--- src/rtl/async_fifo_rd_stream_if.sv ---
// rtl/async_fifo_rd_stream_if.sv - valid/ready output stream bundle of the FIFO read adapter
//
// Ports (modports):
//   master : drives p_m_valid, p_m_data; samples p_m_ready (the adapter)
//   slave  : samples p_m_valid, p_m_data; drives p_m_ready (the consumer)
interface async_fifo_rd_stream_if #(
    parameter int BITS = 32
);
    logic            p_m_valid;
    logic            p_m_ready;
    logic [BITS-1:0] p_m_data;

    modport master (output p_m_valid, output p_m_data, input p_m_ready);
    modport slave  (input p_m_valid, input p_m_data, output p_m_ready);
endinterface

--- src/rtl/async_fifo_rd_stream.sv ---
// rtl/async_fifo_rd_stream.sv - FIFO read port to first-word-fall-through stream adapter
//
// Turns a registered-read FIFO port (read_en/empty, data one cycle later) into a
// valid/ready stream, prefetching into a small circular buffer so a consumer that
// holds ready high receives one beat per cycle. p_flush discards buffered and
// in-flight words.
//
// Ports:
//   read_clk, read_rst_n  clock, asynchronous active-low reset
//   p_fifo_read_en        out  read request to the FIFO
//   p_fifo_read_data      in   FIFO data, valid the cycle after an accepted read
//   p_fifo_read_empty     in   FIFO empty flag
//   p_flush               in   synchronous flush
//   m                     stream master (p_m_valid, p_m_ready, p_m_data)
//   p_level               out  entries held in the local buffer
module async_fifo_rd_stream #(
    parameter  int BITS      = 32,
    parameter  int BUF_DEPTH = 2,
    localparam int LVL_W     = $clog2(BUF_DEPTH + 1)
) (
    input  logic                         read_clk,
    input  logic                         read_rst_n,
    output logic                         p_fifo_read_en,
    input  logic [BITS-1:0]              p_fifo_read_data,
    input  logic                         p_fifo_read_empty,
    input  logic                         p_flush,
    async_fifo_rd_stream_if.master       m,
    output logic [LVL_W-1:0]             p_level
);
    localparam int PTR_W = (BUF_DEPTH > 1) ? $clog2(BUF_DEPTH) : 1;

    logic [LVL_W-1:0] occ_q, occ_d;
    logic             inflight_q, inflight_d;
    logic [PTR_W-1:0] rd_ptr_q, rd_ptr_d;
    logic [PTR_W-1:0] wr_ptr_q, wr_ptr_d;
    logic [BITS-1:0]  buf_q [BUF_DEPTH];
    logic [BITS-1:0]  buf_d [BUF_DEPTH];

    logic             valid;
    logic             pop;
    logic             capture;
    logic             issue;
    logic [LVL_W:0]   committed;

    // Explicit wrap so non-power-of-two depths work.
    function automatic logic [PTR_W-1:0] ptr_inc(input logic [PTR_W-1:0] p);
        return (p == PTR_W'(BUF_DEPTH - 1)) ? '0 : p + PTR_W'(1);
    endfunction

    always_comb begin
        occ_d      = occ_q;
        inflight_d = inflight_q;
        rd_ptr_d   = rd_ptr_q;
        wr_ptr_d   = wr_ptr_q;
        buf_d      = buf_q;

        valid = (occ_q != '0);
        pop   = valid & m.p_m_ready;

        // Slots already spoken for after this cycle: held words plus the word
        // in flight, minus the one leaving now. Issue only if one stays free.
        committed = {1'b0, occ_q} + (LVL_W + 1)'(inflight_q) - (LVL_W + 1)'(pop);
        issue     = !p_fifo_read_empty & !p_flush & (committed < (LVL_W + 1)'(BUF_DEPTH));

        // The FIFO data port holds stale values except the cycle after a read.
        capture = inflight_q & !p_flush;

        if (p_flush) begin
            occ_d      = '0;
            inflight_d = 1'b0;
            rd_ptr_d   = '0;
            wr_ptr_d   = '0;
        end else begin
            if (capture) begin
                buf_d[wr_ptr_q] = p_fifo_read_data;
                wr_ptr_d        = ptr_inc(wr_ptr_q);
            end
            if (pop) begin
                rd_ptr_d = ptr_inc(rd_ptr_q);
            end
            occ_d      = occ_q + LVL_W'(capture) - LVL_W'(pop);
            inflight_d = issue;
        end
    end

    always_ff @(posedge read_clk or negedge read_rst_n) begin
        if (!read_rst_n) begin
            occ_q      <= '0;
            inflight_q <= 1'b0;
            rd_ptr_q   <= '0;
            wr_ptr_q   <= '0;
            for (int i = 0; i < BUF_DEPTH; i++) begin
                buf_q[i] <= '0;
            end
        end else begin
            occ_q      <= occ_d;
            inflight_q <= inflight_d;
            rd_ptr_q   <= rd_ptr_d;
            wr_ptr_q   <= wr_ptr_d;
            buf_q      <= buf_d;
        end
    end

    // Reset gates the request directly since the FIFO may be non-empty in reset.
    assign p_fifo_read_en = issue & read_rst_n;
    assign m.p_m_valid    = valid;
    assign m.p_m_data     = buf_q[rd_ptr_q];
    assign p_level        = occ_q;
endmodule

--- src/flat_wrapper.sv ---
// flat-port wrapper written by rule: the top's interface ports become plain ports
module async_fifo_rd_stream_flat 
#(
    parameter  int BITS      = 32,
    parameter  int BUF_DEPTH = 2,
    localparam int LVL_W     = $clog2(BUF_DEPTH + 1)
)
  (read_clk, read_rst_n, p_fifo_read_en, p_fifo_read_data, p_fifo_read_empty, p_flush, p_level, m_p_m_valid, m_p_m_data, m_p_m_ready);
  async_fifo_rd_stream_if #(.BITS(BITS)) m_i ();
  input  logic read_clk;
  input  logic read_rst_n;
  output logic p_fifo_read_en;
  input  logic [BITS-1:0] p_fifo_read_data;
  input  logic p_fifo_read_empty;
  input  logic p_flush;
  output logic [LVL_W-1:0] p_level;
  output wire logic [$bits(m_i.p_m_valid)-1:0] m_p_m_valid;
  output wire logic [$bits(m_i.p_m_data)-1:0] m_p_m_data;
  input wire logic [$bits(m_i.p_m_ready)-1:0] m_p_m_ready;
  assign m_p_m_valid = m_i.p_m_valid;
  assign m_p_m_data = m_i.p_m_data;
  assign m_i.p_m_ready = m_p_m_ready;
  async_fifo_rd_stream #(.BITS(BITS), .BUF_DEPTH(BUF_DEPTH)) u_core (.read_clk(read_clk), .read_rst_n(read_rst_n), .p_fifo_read_en(p_fifo_read_en), .p_fifo_read_data(p_fifo_read_data), .p_fifo_read_empty(p_fifo_read_empty), .p_flush(p_flush), .m(m_i), .p_level(p_level));
endmodule
--- config.mk ---
export PLATFORM = ihp-sg13g2
export DESIGN_NAME = async_fifo_rd_stream_flat
export DESIGN_NICKNAME = d
export VERILOG_FILES = /design/src/rtl/async_fifo_rd_stream_if.sv /design/src/rtl/async_fifo_rd_stream.sv /design/src/flat_wrapper.sv
export SDC_FILE = /design/constraint.sdc
export NUM_CORES = 1
export LEC_CHECK = 0
export BUFFER_PORTS_ARGS = -buffer_cell sg13g2_buf_4
export CORE_AREA = 17 17 145 148
export CTS_BUF_LIST = sg13g2_buf_2 sg13g2_buf_4 sg13g2_buf_8
export CTS_CLUSTER_DIAMETER = 120
export DETAILED_ROUTE_END_ITERATION = 10
export DIE_AREA = 0 0 162 165
export GPL_ROUTABILITY_DRIVEN = 0
export HOLD_SLACK_MARGIN = 0.02
export PLACE_DENSITY = 0.62
export SKIP_LAST_GASP = 1
export SLEW_MARGIN = 15
export SYNTH_ARGS = -nofsm -noshare
export SYNTH_HDL_FRONTEND = slang
export SYNTH_SLANG_ARGS = --single-unit
--- constraint.sdc ---
create_clock -name read_clk -period 1.4 [get_ports read_clk]
set_clock_uncertainty 0.15 [all_clocks]
set_input_delay 0.21 -clock read_clk [delete_from_list [all_inputs] [get_ports read_clk]]
set_output_delay 0.21 -clock read_clk [all_outputs]
set_load 0.005 [all_outputs]
--- ihp-sg13g2_excerpts/config.mk ---
# Excerpt of ihp-sg13g2/config.mk
# The design's config.mk overrides what is set with ?=.
export DONT_USE_CELLS += \
sg13g2_lgcp_1 \
sg13g2_sighold \
sg13g2_slgcp_1 \
sg13g2_dfrbp_2
export CORE_MARGIN ?= 17.5
export PLACE_DENSITY ?= 0.65
export MIN_ROUTING_LAYER    ?= Metal2
export MAX_ROUTING_LAYER    ?= Metal5
--- ihp-sg13g2_excerpts/tech.lef ---
# Excerpt of ihp-sg13g2/lef/sg13g2_tech.lef
LAYER Metal1
  TYPE ROUTING ;
  DIRECTION HORIZONTAL ;
  PITCH 0.42 ;
  WIDTH 0.16 ;
END Metal1
LAYER Metal2
  TYPE ROUTING ;
  DIRECTION VERTICAL ;
  PITCH 0.48 ;
  WIDTH 0.20 ;
END Metal2
LAYER Metal3
  TYPE ROUTING ;
  DIRECTION HORIZONTAL ;
  PITCH 0.42 ;
  WIDTH 0.20 ;
END Metal3
LAYER Metal4
  TYPE ROUTING ;
  DIRECTION VERTICAL ;
  PITCH 0.48 ;
  WIDTH 0.20 ;
END Metal4
LAYER Metal5
  TYPE ROUTING ;
  DIRECTION HORIZONTAL ;
  PITCH 0.42 ;
  WIDTH 0.20 ;
END Metal5
# Excerpt of ihp-sg13g2/lef/sg13g2_stdcell.lef
SITE CoreSite
  CLASS CORE ;
  SIZE 0.48 BY 3.78 ;
END CoreSite
--- ihp-sg13g2_excerpts/setRC.tcl ---
# Excerpt of ihp-sg13g2/setRC.tcl
# kohm/um and pF/um, for estimates until the routed wires are extracted.
set_layer_rc -layer Metal2 -resistance 2.53519E-03 -capacitance 1.69121E-04
set_layer_rc -layer Metal3 -resistance 1.54329E-03 -capacitance 1.82832E-04
set_layer_rc -layer Metal4 -resistance 6.31424E-04 -capacitance 1.66454E-04
set_layer_rc -layer Metal5 -resistance 6.84051E-04 -capacitance 8.57431E-05
set_wire_rc -signal -resistance 2.07259E-03 -capacitance 1.73072E-04
set_wire_rc -clock -resistance 2.48603E-03 -capacitance 1.44812E-04
--- ihp-sg13g2_excerpts/cells.lib ---
/* Parts of the Liberty data used for synthesis and timing (excerpt, values as in the source). It
   holds, for a selection of cell families, the type with the most total area after synthesis. It
   also covers part of the worst setup path after layout. Delay tables are given for some arcs of
   that path, cut to the rows and columns near its slews and loads. Of an arc's conditions, only
   those that set its delay on the path are kept. Everything else is left out. */
/* ihp-sg13g2/lib/sg13g2_stdcell_typ_1p20V_25C.lib */
library (sg13g2_stdcell_typ_1p20V_25C) {
  delay_model : table_lookup;
  capacitive_load_unit (1,pf);
  leakage_power_unit : "1pW";
  time_unit : "1ns";
  voltage_unit : "1V";
  nom_temperature : 25;
  nom_voltage : 1.2;
  operating_conditions (sg13g2_stdcell_typ_1p20V_25C) {
    process : 1;
    temperature : 25;
    voltage : 1.2;
  }
  lu_table_template (TIMING_DELAY_7x7ds1) {
    variable_1 : input_net_transition;
    variable_2 : total_output_net_capacitance;
  }
  cell (sg13g2_a21oi_1) {
    area : 9.072;
    cell_leakage_power : 114.477;
    pin (Y) {
      direction : "output";
      function : "!((A1*A2)+B1)";
    }
    pin (A1) {
      direction : "input";
      capacitance : 0.00301392;
      rise_capacitance : 0.00298592;
      fall_capacitance : 0.00304192;
    }
    pin (A2) {
      direction : "input";
      capacitance : 0.00304949;
      rise_capacitance : 0.00309582;
      fall_capacitance : 0.00300316;
    }
    pin (B1) {
      direction : "input";
      capacitance : 0.00287829;
      rise_capacitance : 0.0029488;
      fall_capacitance : 0.00280779;
    }
  }
  cell (sg13g2_a21oi_2) {
    area : 14.5152;
    pin (Y) {
      direction : "output";
      function : "!((A1*A2)+B1)";
      timing () {
        related_pin : "B1";
        timing_sense : negative_unate;
        timing_type : combinational;
        when : "(A1 * !A2)";
        cell_rise (TIMING_DELAY_7x7ds1) {
          index_1 ("0.0186, 0.0966");
          index_2 ("0.001, 0.0468, 0.078");
          values ( \
            "0.0401992, 0.177198, 0.267732", \
            "0.0660543, 0.212434, 0.303201" \
          );
        }
      }
    }
    pin (A1) {
      direction : "input";
      capacitance : 0.00581304;
      rise_capacitance : 0.00575811;
      fall_capacitance : 0.00586796;
    }
    pin (A2) {
      direction : "input";
      capacitance : 0.00608028;
      rise_capacitance : 0.00617136;
      fall_capacitance : 0.0059892;
    }
    pin (B1) {
      direction : "input";
      capacitance : 0.00564011;
      rise_capacitance : 0.00578165;
      fall_capacitance : 0.00549856;
    }
  }
  cell (sg13g2_buf_16) {
    area : 45.36;
    cell_leakage_power : 1385.39;
    pin (X) {
      direction : "output";
      function : "A";
    }
    pin (A) {
      direction : "input";
      capacitance : 0.0170499;
      rise_capacitance : 0.0173358;
      fall_capacitance : 0.016764;
    }
  }
  cell (sg13g2_buf_8) {
    area : 23.5872;
    pin (X) {
      direction : "output";
      function : "A";
      timing () {
        related_pin : "A";
        timing_sense : positive_unate;
        timing_type : combinational;
        cell_rise (TIMING_DELAY_7x7ds1) {
          index_1 ("0.0186, 0.0966");
          index_2 ("0.001, 0.1872");
          values ( \
            "0.0558704, 0.128711", \
            "0.0936785, 0.167695" \
          );
        }
      }
    }
    pin (A) {
      direction : "input";
      capacitance : 0.00856578;
      rise_capacitance : 0.00870885;
      fall_capacitance : 0.00842272;
    }
  }
  cell (sg13g2_dfrbpq_1) {
    area : 48.9888;
    cell_leakage_power : 510.516;
    pin (Q) {
      direction : "output";
      function : "IQ";
    }
    pin (CLK) {
      direction : "input";
      capacitance : 0.00276968;
      rise_capacitance : 0.00296935;
      fall_capacitance : 0.00253673;
    }
    pin (D) {
      direction : "input";
      capacitance : 0.00141962;
      rise_capacitance : 0.00140953;
      fall_capacitance : 0.00142972;
    }
    pin (RESET_B) {
      direction : "input";
      capacitance : 0.00508666;
      rise_capacitance : 0.00509659;
      fall_capacitance : 0.00507838;
    }
    ff (IQ,IQN) {
      clear : "RESET_B'";
      clocked_on : "CLK";
      next_state : "D";
    }
  }
  cell (sg13g2_dlygate4sd3_1) {
    area : 16.3296;
    pin (X) {
      direction : "output";
      function : "A";
      timing () {
        related_pin : "A";
        timing_sense : positive_unate;
        timing_type : combinational;
        cell_rise (TIMING_DELAY_7x7ds1) {
          index_1 ("0.0186, 0.0966");
          index_2 ("0.001, 0.0234, 0.039");
          values ( \
            "0.345051, 0.422955, 0.467798", \
            "0.385669, 0.463611, 0.508373" \
          );
        }
      }
    }
    pin (A) {
      direction : "input";
      capacitance : 0.00150175;
      rise_capacitance : 0.00148316;
      fall_capacitance : 0.00152035;
    }
  }
  cell (sg13g2_inv_1) {
    area : 5.4432;
    pin (Y) {
      direction : "output";
      function : "!(A)";
      timing () {
        related_pin : "A";
        timing_sense : negative_unate;
        timing_type : combinational;
        cell_fall (TIMING_DELAY_7x7ds1) {
          index_1 ("0.0186, 0.0966, 0.174");
          index_2 ("0.001, 0.0234");
          values ( \
            "0.0198838, 0.0721482", \
            "0.0396842, 0.11785", \
            "0.0504068, 0.151895" \
          );
        }
      }
    }
    pin (A) {
      direction : "input";
      capacitance : 0.00286745;
      rise_capacitance : 0.0029192;
      fall_capacitance : 0.00281571;
    }
  }
  cell (sg13g2_mux2_1) {
    area : 18.144;
    cell_leakage_power : 246.339;
    pin (X) {
      direction : "output";
      function : "(!S*A0)+(S*A1)";
    }
    pin (A0) {
      direction : "input";
      capacitance : 0.00278055;
      rise_capacitance : 0.00282301;
      fall_capacitance : 0.00273808;
    }
    pin (A1) {
      direction : "input";
      capacitance : 0.00288461;
      rise_capacitance : 0.0029269;
      fall_capacitance : 0.00284232;
    }
    pin (S) {
      direction : "input";
      capacitance : 0.00505031;
      rise_capacitance : 0.00509659;
      fall_capacitance : 0.00500403;
    }
  }
  cell (sg13g2_or2_1) {
    area : 9.072;
    cell_leakage_power : 114.895;
    pin (X) {
      direction : "output";
      function : "(A+B)";
      timing () {
        related_pin : "B";
        timing_sense : positive_unate;
        timing_type : combinational;
        cell_fall (TIMING_DELAY_7x7ds1) {
          index_1 ("0.0186, 0.0966, 0.174");
          index_2 ("0.001, 0.0234");
          values ( \
            "0.0860163, 0.150795", \
            "0.117977, 0.183621", \
            "0.140645, 0.207804" \
          );
        }
      }
    }
    pin (A) {
      direction : "input";
      capacitance : 0.00246875;
      rise_capacitance : 0.0024593;
      fall_capacitance : 0.00247819;
    }
    pin (B) {
      direction : "input";
      capacitance : 0.00229712;
      rise_capacitance : 0.00234896;
      fall_capacitance : 0.00224527;
    }
  }
}
Word-level counts from Yosys, hierarchy flattened
Cells that the tools add are included.
Widths: inputs -> output; s select.
{"block": "totals", "reg_bits": 69, "wordCells": 45}
{"block": "classes", "addsub": 6, "n_bitwise": 8, "n_lt_le_gt_ge": 4, "mux": 14, "reduce_logical": 7}
{"operator": "$mux 32", "n": 4}
{"operator": "$bwmux 64", "n": 1}
{"operator": "$demux 32 s1", "n": 1}
{"operator": "$mux 1", "n": 7}
{"operator": "$reduce_bool 2->1", "n": 3}
{"operator": "$and 1x1->1", "n": 5}
{"operator": "$ge 2x2->1 const B", "n": 2}
{"operator": "$not 1->2", "n": 2}
{"operator": "$add 2x1->3", "n": 1}
{"operator": "$lt 3x2->1 const B", "n": 1}
{"operator": "$sub 3x1->3", "n": 1}
{"operator": "$add 1x1->1 const B", "n": 2}
{"operator": "$add 2x1->2", "n": 1}
{"operator": "$logic_not 1->1", "n": 2}
{"operator": "$lt 2x1->1 const B", "n": 1}
{"operator": "$mux 2", "n": 1}
{"operator": "$reduce_and 2->1", "n": 1}
{"operator": "$sub 2x1->2", "n": 1}
{"operator": "$logic_and 1x1->1", "n": 1}
{"operator": "$not 1->1", "n": 1}

Logic depth before layout (Yosys ltp)
{"block": "depth", "depth_word": 6, "ltp_mapped": 5}

Worst setup path after synthesis
No wires, ideal clock.
{"block": "synth_timing", "path_kind": "register -> register", "start": "register u_core.inflight_q", "end": "register u_core.buf_q[32] (netlist name)", "required_time_ns": 1.128, "stages_incl_launch_ff": 6, "setup_time_ns": 0.122, "t_arrival_ns": 0.782, "path_slack_ns": 0.346, "path_buffers": 2, "path_cell_list": "dfrbpq_1 -> nor2b_2 -> nor2b_2 -> buf_8 -> buf_16 -> mux2_1"}
{"block": "synth_between", "elab_chain_len": 2}
{"element": "from (decl)", "line_no": "async_fifo_rd_stream.sv:33", "text": "logic inflight_q, inflight_d;"}
{"element": "from (signal assigned)", "line_no": "async_fifo_rd_stream.sv:97", "text": "inflight_q <= inflight_d;"}
{"element": "$and 1x1->1", "line_no": "async_fifo_rd_stream.sv:66", "text": "capture = inflight_q & !p_flush;"}
{"element": "$reduce_and 2->1 (no source line)"}
{"element": "to (signal assigned)", "line_no": "async_fifo_rd_stream.sv:100", "text": "buf_q <= buf_d;"}
{"element": "to (decl)", "line_no": "async_fifo_rd_stream.sv:36", "text": "logic [BITS-1:0] buf_q [BUF_DEPTH];"}
Every way passes these cells.
A chain may end at the register's enable or synchronous reset.

Worst setup path after layout
{"block": "layout_timing", "start": "input read_rst_n", "end": "output p_fifo_read_en"}
{"block": "layout_between", "elab_chain_len": 1}
{"element": "from (decl)", "line_no": "flat_wrapper.sv:11", "text": "input logic read_rst_n;"}
{"element": "$and 1x1->1", "line_no": "async_fifo_rd_stream.sv:105", "text": "assign p_fifo_read_en = issue & read_rst_n;"}
{"element": "to (decl)", "line_no": "flat_wrapper.sv:12", "text": "output logic p_fifo_read_en;"}
Every way passes these cells.

Cells and area after synthesis, for the excerpt's cell types
{"lib_cell": "dfrbpq_1", "n": 69, "total_area_um2": 3380.2}
{"lib_cell": "mux2_1", "n": 94, "total_area_um2": 1705.5}
{"lib_cell": "buf_16", "n": 3, "total_area_um2": 136.1}
{"lib_cell": "buf_8", "n": 4, "total_area_um2": 94.3}
{"lib_cell": "or2_1", "n": 4, "total_area_um2": 36.3}
{"lib_cell": "a21oi_1", "n": 3, "total_area_um2": 27.2}
{"lib_cell": "inv_1", "n": 4, "total_area_um2": 21.8}
{"lib_cell": "types not in the excerpt (12)", "n": 21, "total_area_um2": 241.3}
{"lib_cell": "all cells", "n": 202, "total_area_um2": 5642.8}

Worst setup path after layout, arc by arc
Loads are pin plus wire capacitance. Wire resistance can move a delay away from a plain table lookup.
{"block": "layout_path_start", "path_kind": "input -> output", "port_arrival_ns": 0.2100}
{"lib_cell": "dlygate4sd3_1", "pins": "A -> X", "edges": "rise -> rise", "input_wire_delay_ns": 0.0000, "in_slew_ns": 0.0000, "load_cap_pF": 0.0048, "cell_delay_ns": 0.3487, "out_arrival_ns": 0.5588}
{"lib_cell": "buf_4", "pins": "A -> X", "edges": "rise -> rise", "input_wire_delay_ns": 0.0000, "in_slew_ns": 0.0409, "load_cap_pF": 0.0536, "cell_delay_ns": 0.1253, "out_arrival_ns": 0.6841}
{"lib_cell": "inv_1", "pins": "A -> Y", "edges": "rise -> fall", "input_wire_delay_ns": 0.0008, "in_slew_ns": 0.0682, "load_cap_pF": 0.0027, "cell_delay_ns": 0.0376, "out_arrival_ns": 0.7225}
{"lib_cell": "or2_1", "pins": "B -> X", "edges": "fall -> fall", "input_wire_delay_ns": 0.0000, "in_slew_ns": 0.0241, "load_cap_pF": 0.0065, "cell_delay_ns": 0.1041, "out_arrival_ns": 0.8266}
{"lib_cell": "a21oi_2", "pins": "B1 -> Y", "edges": "fall -> rise", "input_wire_delay_ns": 0.0001, "in_slew_ns": 0.0367, "load_cap_pF": 0.0112, "cell_delay_ns": 0.0770, "out_arrival_ns": 0.9037}
{"lib_cell": "buf_8", "pins": "A -> X", "edges": "rise -> rise", "input_wire_delay_ns": 0.0001, "in_slew_ns": 0.0744, "load_cap_pF": 0.0094, "cell_delay_ns": 0.0863, "out_arrival_ns": 0.9901}
{"block": "layout_capture", "t_arrival_ns": 0.9902, "required_time_ns": 1.0400, "path_slack_ns": 0.0498}

==> summary.md <==
| Metric | Value |
|---|---|
| Status | complete, but fails checks |
| Failing checks | fanout limit |
| Std-Cell Rows | 34 |
| Ant diodes | 0 |
| Pins Over Slew Limit | 0 |
| R2R Setup Slk | 0.16 ns |
| Critical R2R Launch | u_core.inflight_q |
| First drt pass iteration count | 4 |
| Cell Area, Placed | 0.00667 mm^2 |
| CP max FO | 8 |
| Sequential share of the synthesized area | 0.599 |
| Final setup vio count | 0 |
| Hold Crit Start | m_p_m_ready |
| Clock power frac | 0.245 |
| N_taps | 0 |
| Die area | 0.0267 mm^2 |
| Tcrit/Tclk final | 0.964 |
| Routed WL | 10000 um |
| Mean Syn Cell Area | 27.9 um^2 |
| Iteration-0 DRC Markers | 75 |
| Yosys top cell by area | dfrbpq_1 |
| Layout Nets | 391 |
| Crit path kind | in2out |
| CORE AREA | 0.0164 mm^2 |
| Largest net degree at the start of global routing | 17 |
| Maximum vdd ir drop | 7.05 mV |
| Arrival @ worst endpoint | 0.99 ns |
| Top cells by area, synth | dfrbpq_1 (60%), mux2_1 (30%), buf_16 (2.4%), buf_8 (1.7%), mux2_2 (1.1%) |
| Fin area | 0.00784 mm^2 |
| Congestion Overflow GR | 0 |
| CP Launch Point | read_rst_n |
| Static leakage | 609 nW |
| Final ANT Viol Nets | 0 |
| Input/output buffers | 72 |
| Final Hold Fails | 0 |
| # DRC | 0 |
| Max Cap Viol | 0 |
| Vias in the first global route | 2325 |
| Worst hold endpoint | u_core.p_level[0] |
| Comb pwr share | 0.164 |
| Avg WL per Cell | 27.6 um |
| Req. time, crit path | 1.04 ns |
| Syn nets | 239 |
| Sequential share of power | 0.591 |
| Max-fanout violation count | 1 |
| Via density | 5.45 |
| YS warnings | 1 |
| Total power | 0.00585 W |
| Fraction of layout cells with a size suffix above 1 | 0.306 |
| Top cells by count, synth | mux2_1 (94), dfrbpq_1 (69), buf_8 (4), inv_1 (4), or2_1 (4) |
| Metal2 wire length | 5330 um |
| Worst skew pair latency | 0.33 ns |
| Minimum clock period | 1.35 ns |
| Worst r2r dst | u_core.buf_q[46] |
| Slew margin rel. | 0.913 |
| Filler cells | 904 |
| Crit path capture type | primary output |
| Synthesized cell area | 0.00564 mm^2 |
| Max frequency | 0.741 GHz |
| Dpl cells | 293 |
| WHS Path Cells | 4 |
| Switching power | 0.000966 W |
| H-tree depth | 4 |
| CTS root buffer | buf_4 |
| CTS tree | done |
| First-pass GRT wire length | 15800 um |
| Dpl hpwl | 7360 um |
| Metal4 Wirelength | 16 um |
| Most frequent cell after synthesis | mux2_1 |
| CP startpoint kind | input port |
| Worst setup margin | 0.0498 ns |
| Synthesized instance count | 202 |
| Power per cell area | 746 mW/mm^2 |
| Ys flop type | dfrbpq_1 |
| Hold slack | 0.0680 ns |
| Worst hold path type | in2reg |
| Die height | 165 um |
| Total track usage | 0.0543 |
| Worst-path clk slew | 0.03 ns |
| Unique masters post-synth | 19 |
| Ports | 73 |
| Post-synth top area share | 0.599 |
| Initial Util | 0.344 |
| R2r worst-path depth | 4 |
| Synthesized flop and latch total | 69 |
| Pint | 0.00488 W |
| Non-Filler Instances | 363 |
| DR WL Metal3 | 4660 um |
| Switch share | 0.165 |
| TritonCTS Sinks | 69 |
| TritonCTS Buffers | 17 |
| DR vias | 1978 |
| Area Growth Syn to Fin | 38.9% |
| Worst slack, placed | 0.0922 ns |
| Die width | 162 um |
| Slew @ Worst Pin | 0.218 ns |
| Maximum clock insertion buffer count | 2 |
| Initial antenna violation count | 0 |
==> routing by layer <==
metal   up-vias  part of all wire  global-route usage
Metal1     1085                 -                   -
Metal2      887              0.53               0.130
Metal3        6              0.47              0.0913
Metal4        0            0.0016                   0
Metal5        -                 0                   0
==> placed cells by master (no fill, tap or decap), types with 2 or more instances in the layout <==
cell type and instances:
or2_1 4, buf_8 20, inv_1 15, mux2_1 94, a21oi_1 2, nor2_1 3
buf_4 74, dfrbpq_2 3, buf_1 23, dlygate4sd3_1 38, mux2_2 3, o21ai_1 2
nor2b_2 3, buf_2 6, dfrbpq_1 66
==> registers in the layout, indices dropped and copies added, names as in the netlist <==
signal	flops
u_core.buf_q	64
u_core.wr_ptr_q	1
u_core.inflight_q	1
u_core.rd_ptr_q	1
u_core.p_level	2
==> cells by family (layout without fill, tap and decap cells) <==
family | Yosys count | in the layout | share of synthesized area
xor+xnor | 2 | 2 | 0.00514
buf+inv | 15 | 176 | 0.0508
mux | 97 | 97 | 0.313
compound gates | 5 | 5 | 0.00804
flops | 69 | 69 | 0.599
simple gates | 14 | 14 | 0.0241
==> metrics by stage <==
stage          utilization  setup TNS (ns)
3_5_place_dp         0.407               0
4_1_cts              0.474          -0.293
6_report             0.478               0
5_1_grt              0.478         -0.0270
2_1_floorplan            -               0
3_3_place_gp         0.407               0
==> power groups by stage <==
stage          clock [W]  combinational, W  sequential [W]
2_1_floorplan          0          0.000476         0.00343
5_1_grt          0.00156           0.00105         0.00351
3_5_place_dp           0          0.000899         0.00348
3_3_place_gp           0          0.000887         0.00348
4_1_cts          0.00146          0.000977         0.00346
6_report         0.00143          0.000962         0.00346
==> timing repair <==
action	CTS	global route
hold buffers	38	0
resized for setup	6	9
setup buffers	0	5
endpoints found under the setup margin	26	38
pin swaps	0	5
hold endpoints to repair	70	0
==> worst max-delay path by stage <==
stage | depth (start not counted) | end | slack (ns)
2_1_floorplan | 5 | u_core.buf_q[32] | 0.35
3_3_place_gp | 5 | u_core.buf_q[45] | 0.12
3_5_place_dp | 4 | u_core.buf_q[45] | 0.09
4_1_cts | 4 | m_p_m_data[23] | -0.03
5_1_grt | 4 | m_p_m_data[23] | -0.005
6_report | 6 | p_fifo_read_en | 0.05
==> critical path: stages <==
cell and delay (ns):
dlygate4sd3_1 0.35, buf_4 0.13, inv_1 0.04, or2_1 0.10, a21oi_2 0.08, buf_8 0.09
==> final cells by class <==
type	instances	area, um^2	area share
clock buffer	17	392	0.0500
inverter	4	21.8	0.00278
timing repair buffer	144	2000	0.255
sequential	69	3390	0.432
multi-input combinational	118	1980	0.253
clock inverter	11	59.9	0.00764
Note: power is estimated with default switching activity, not from simulation.
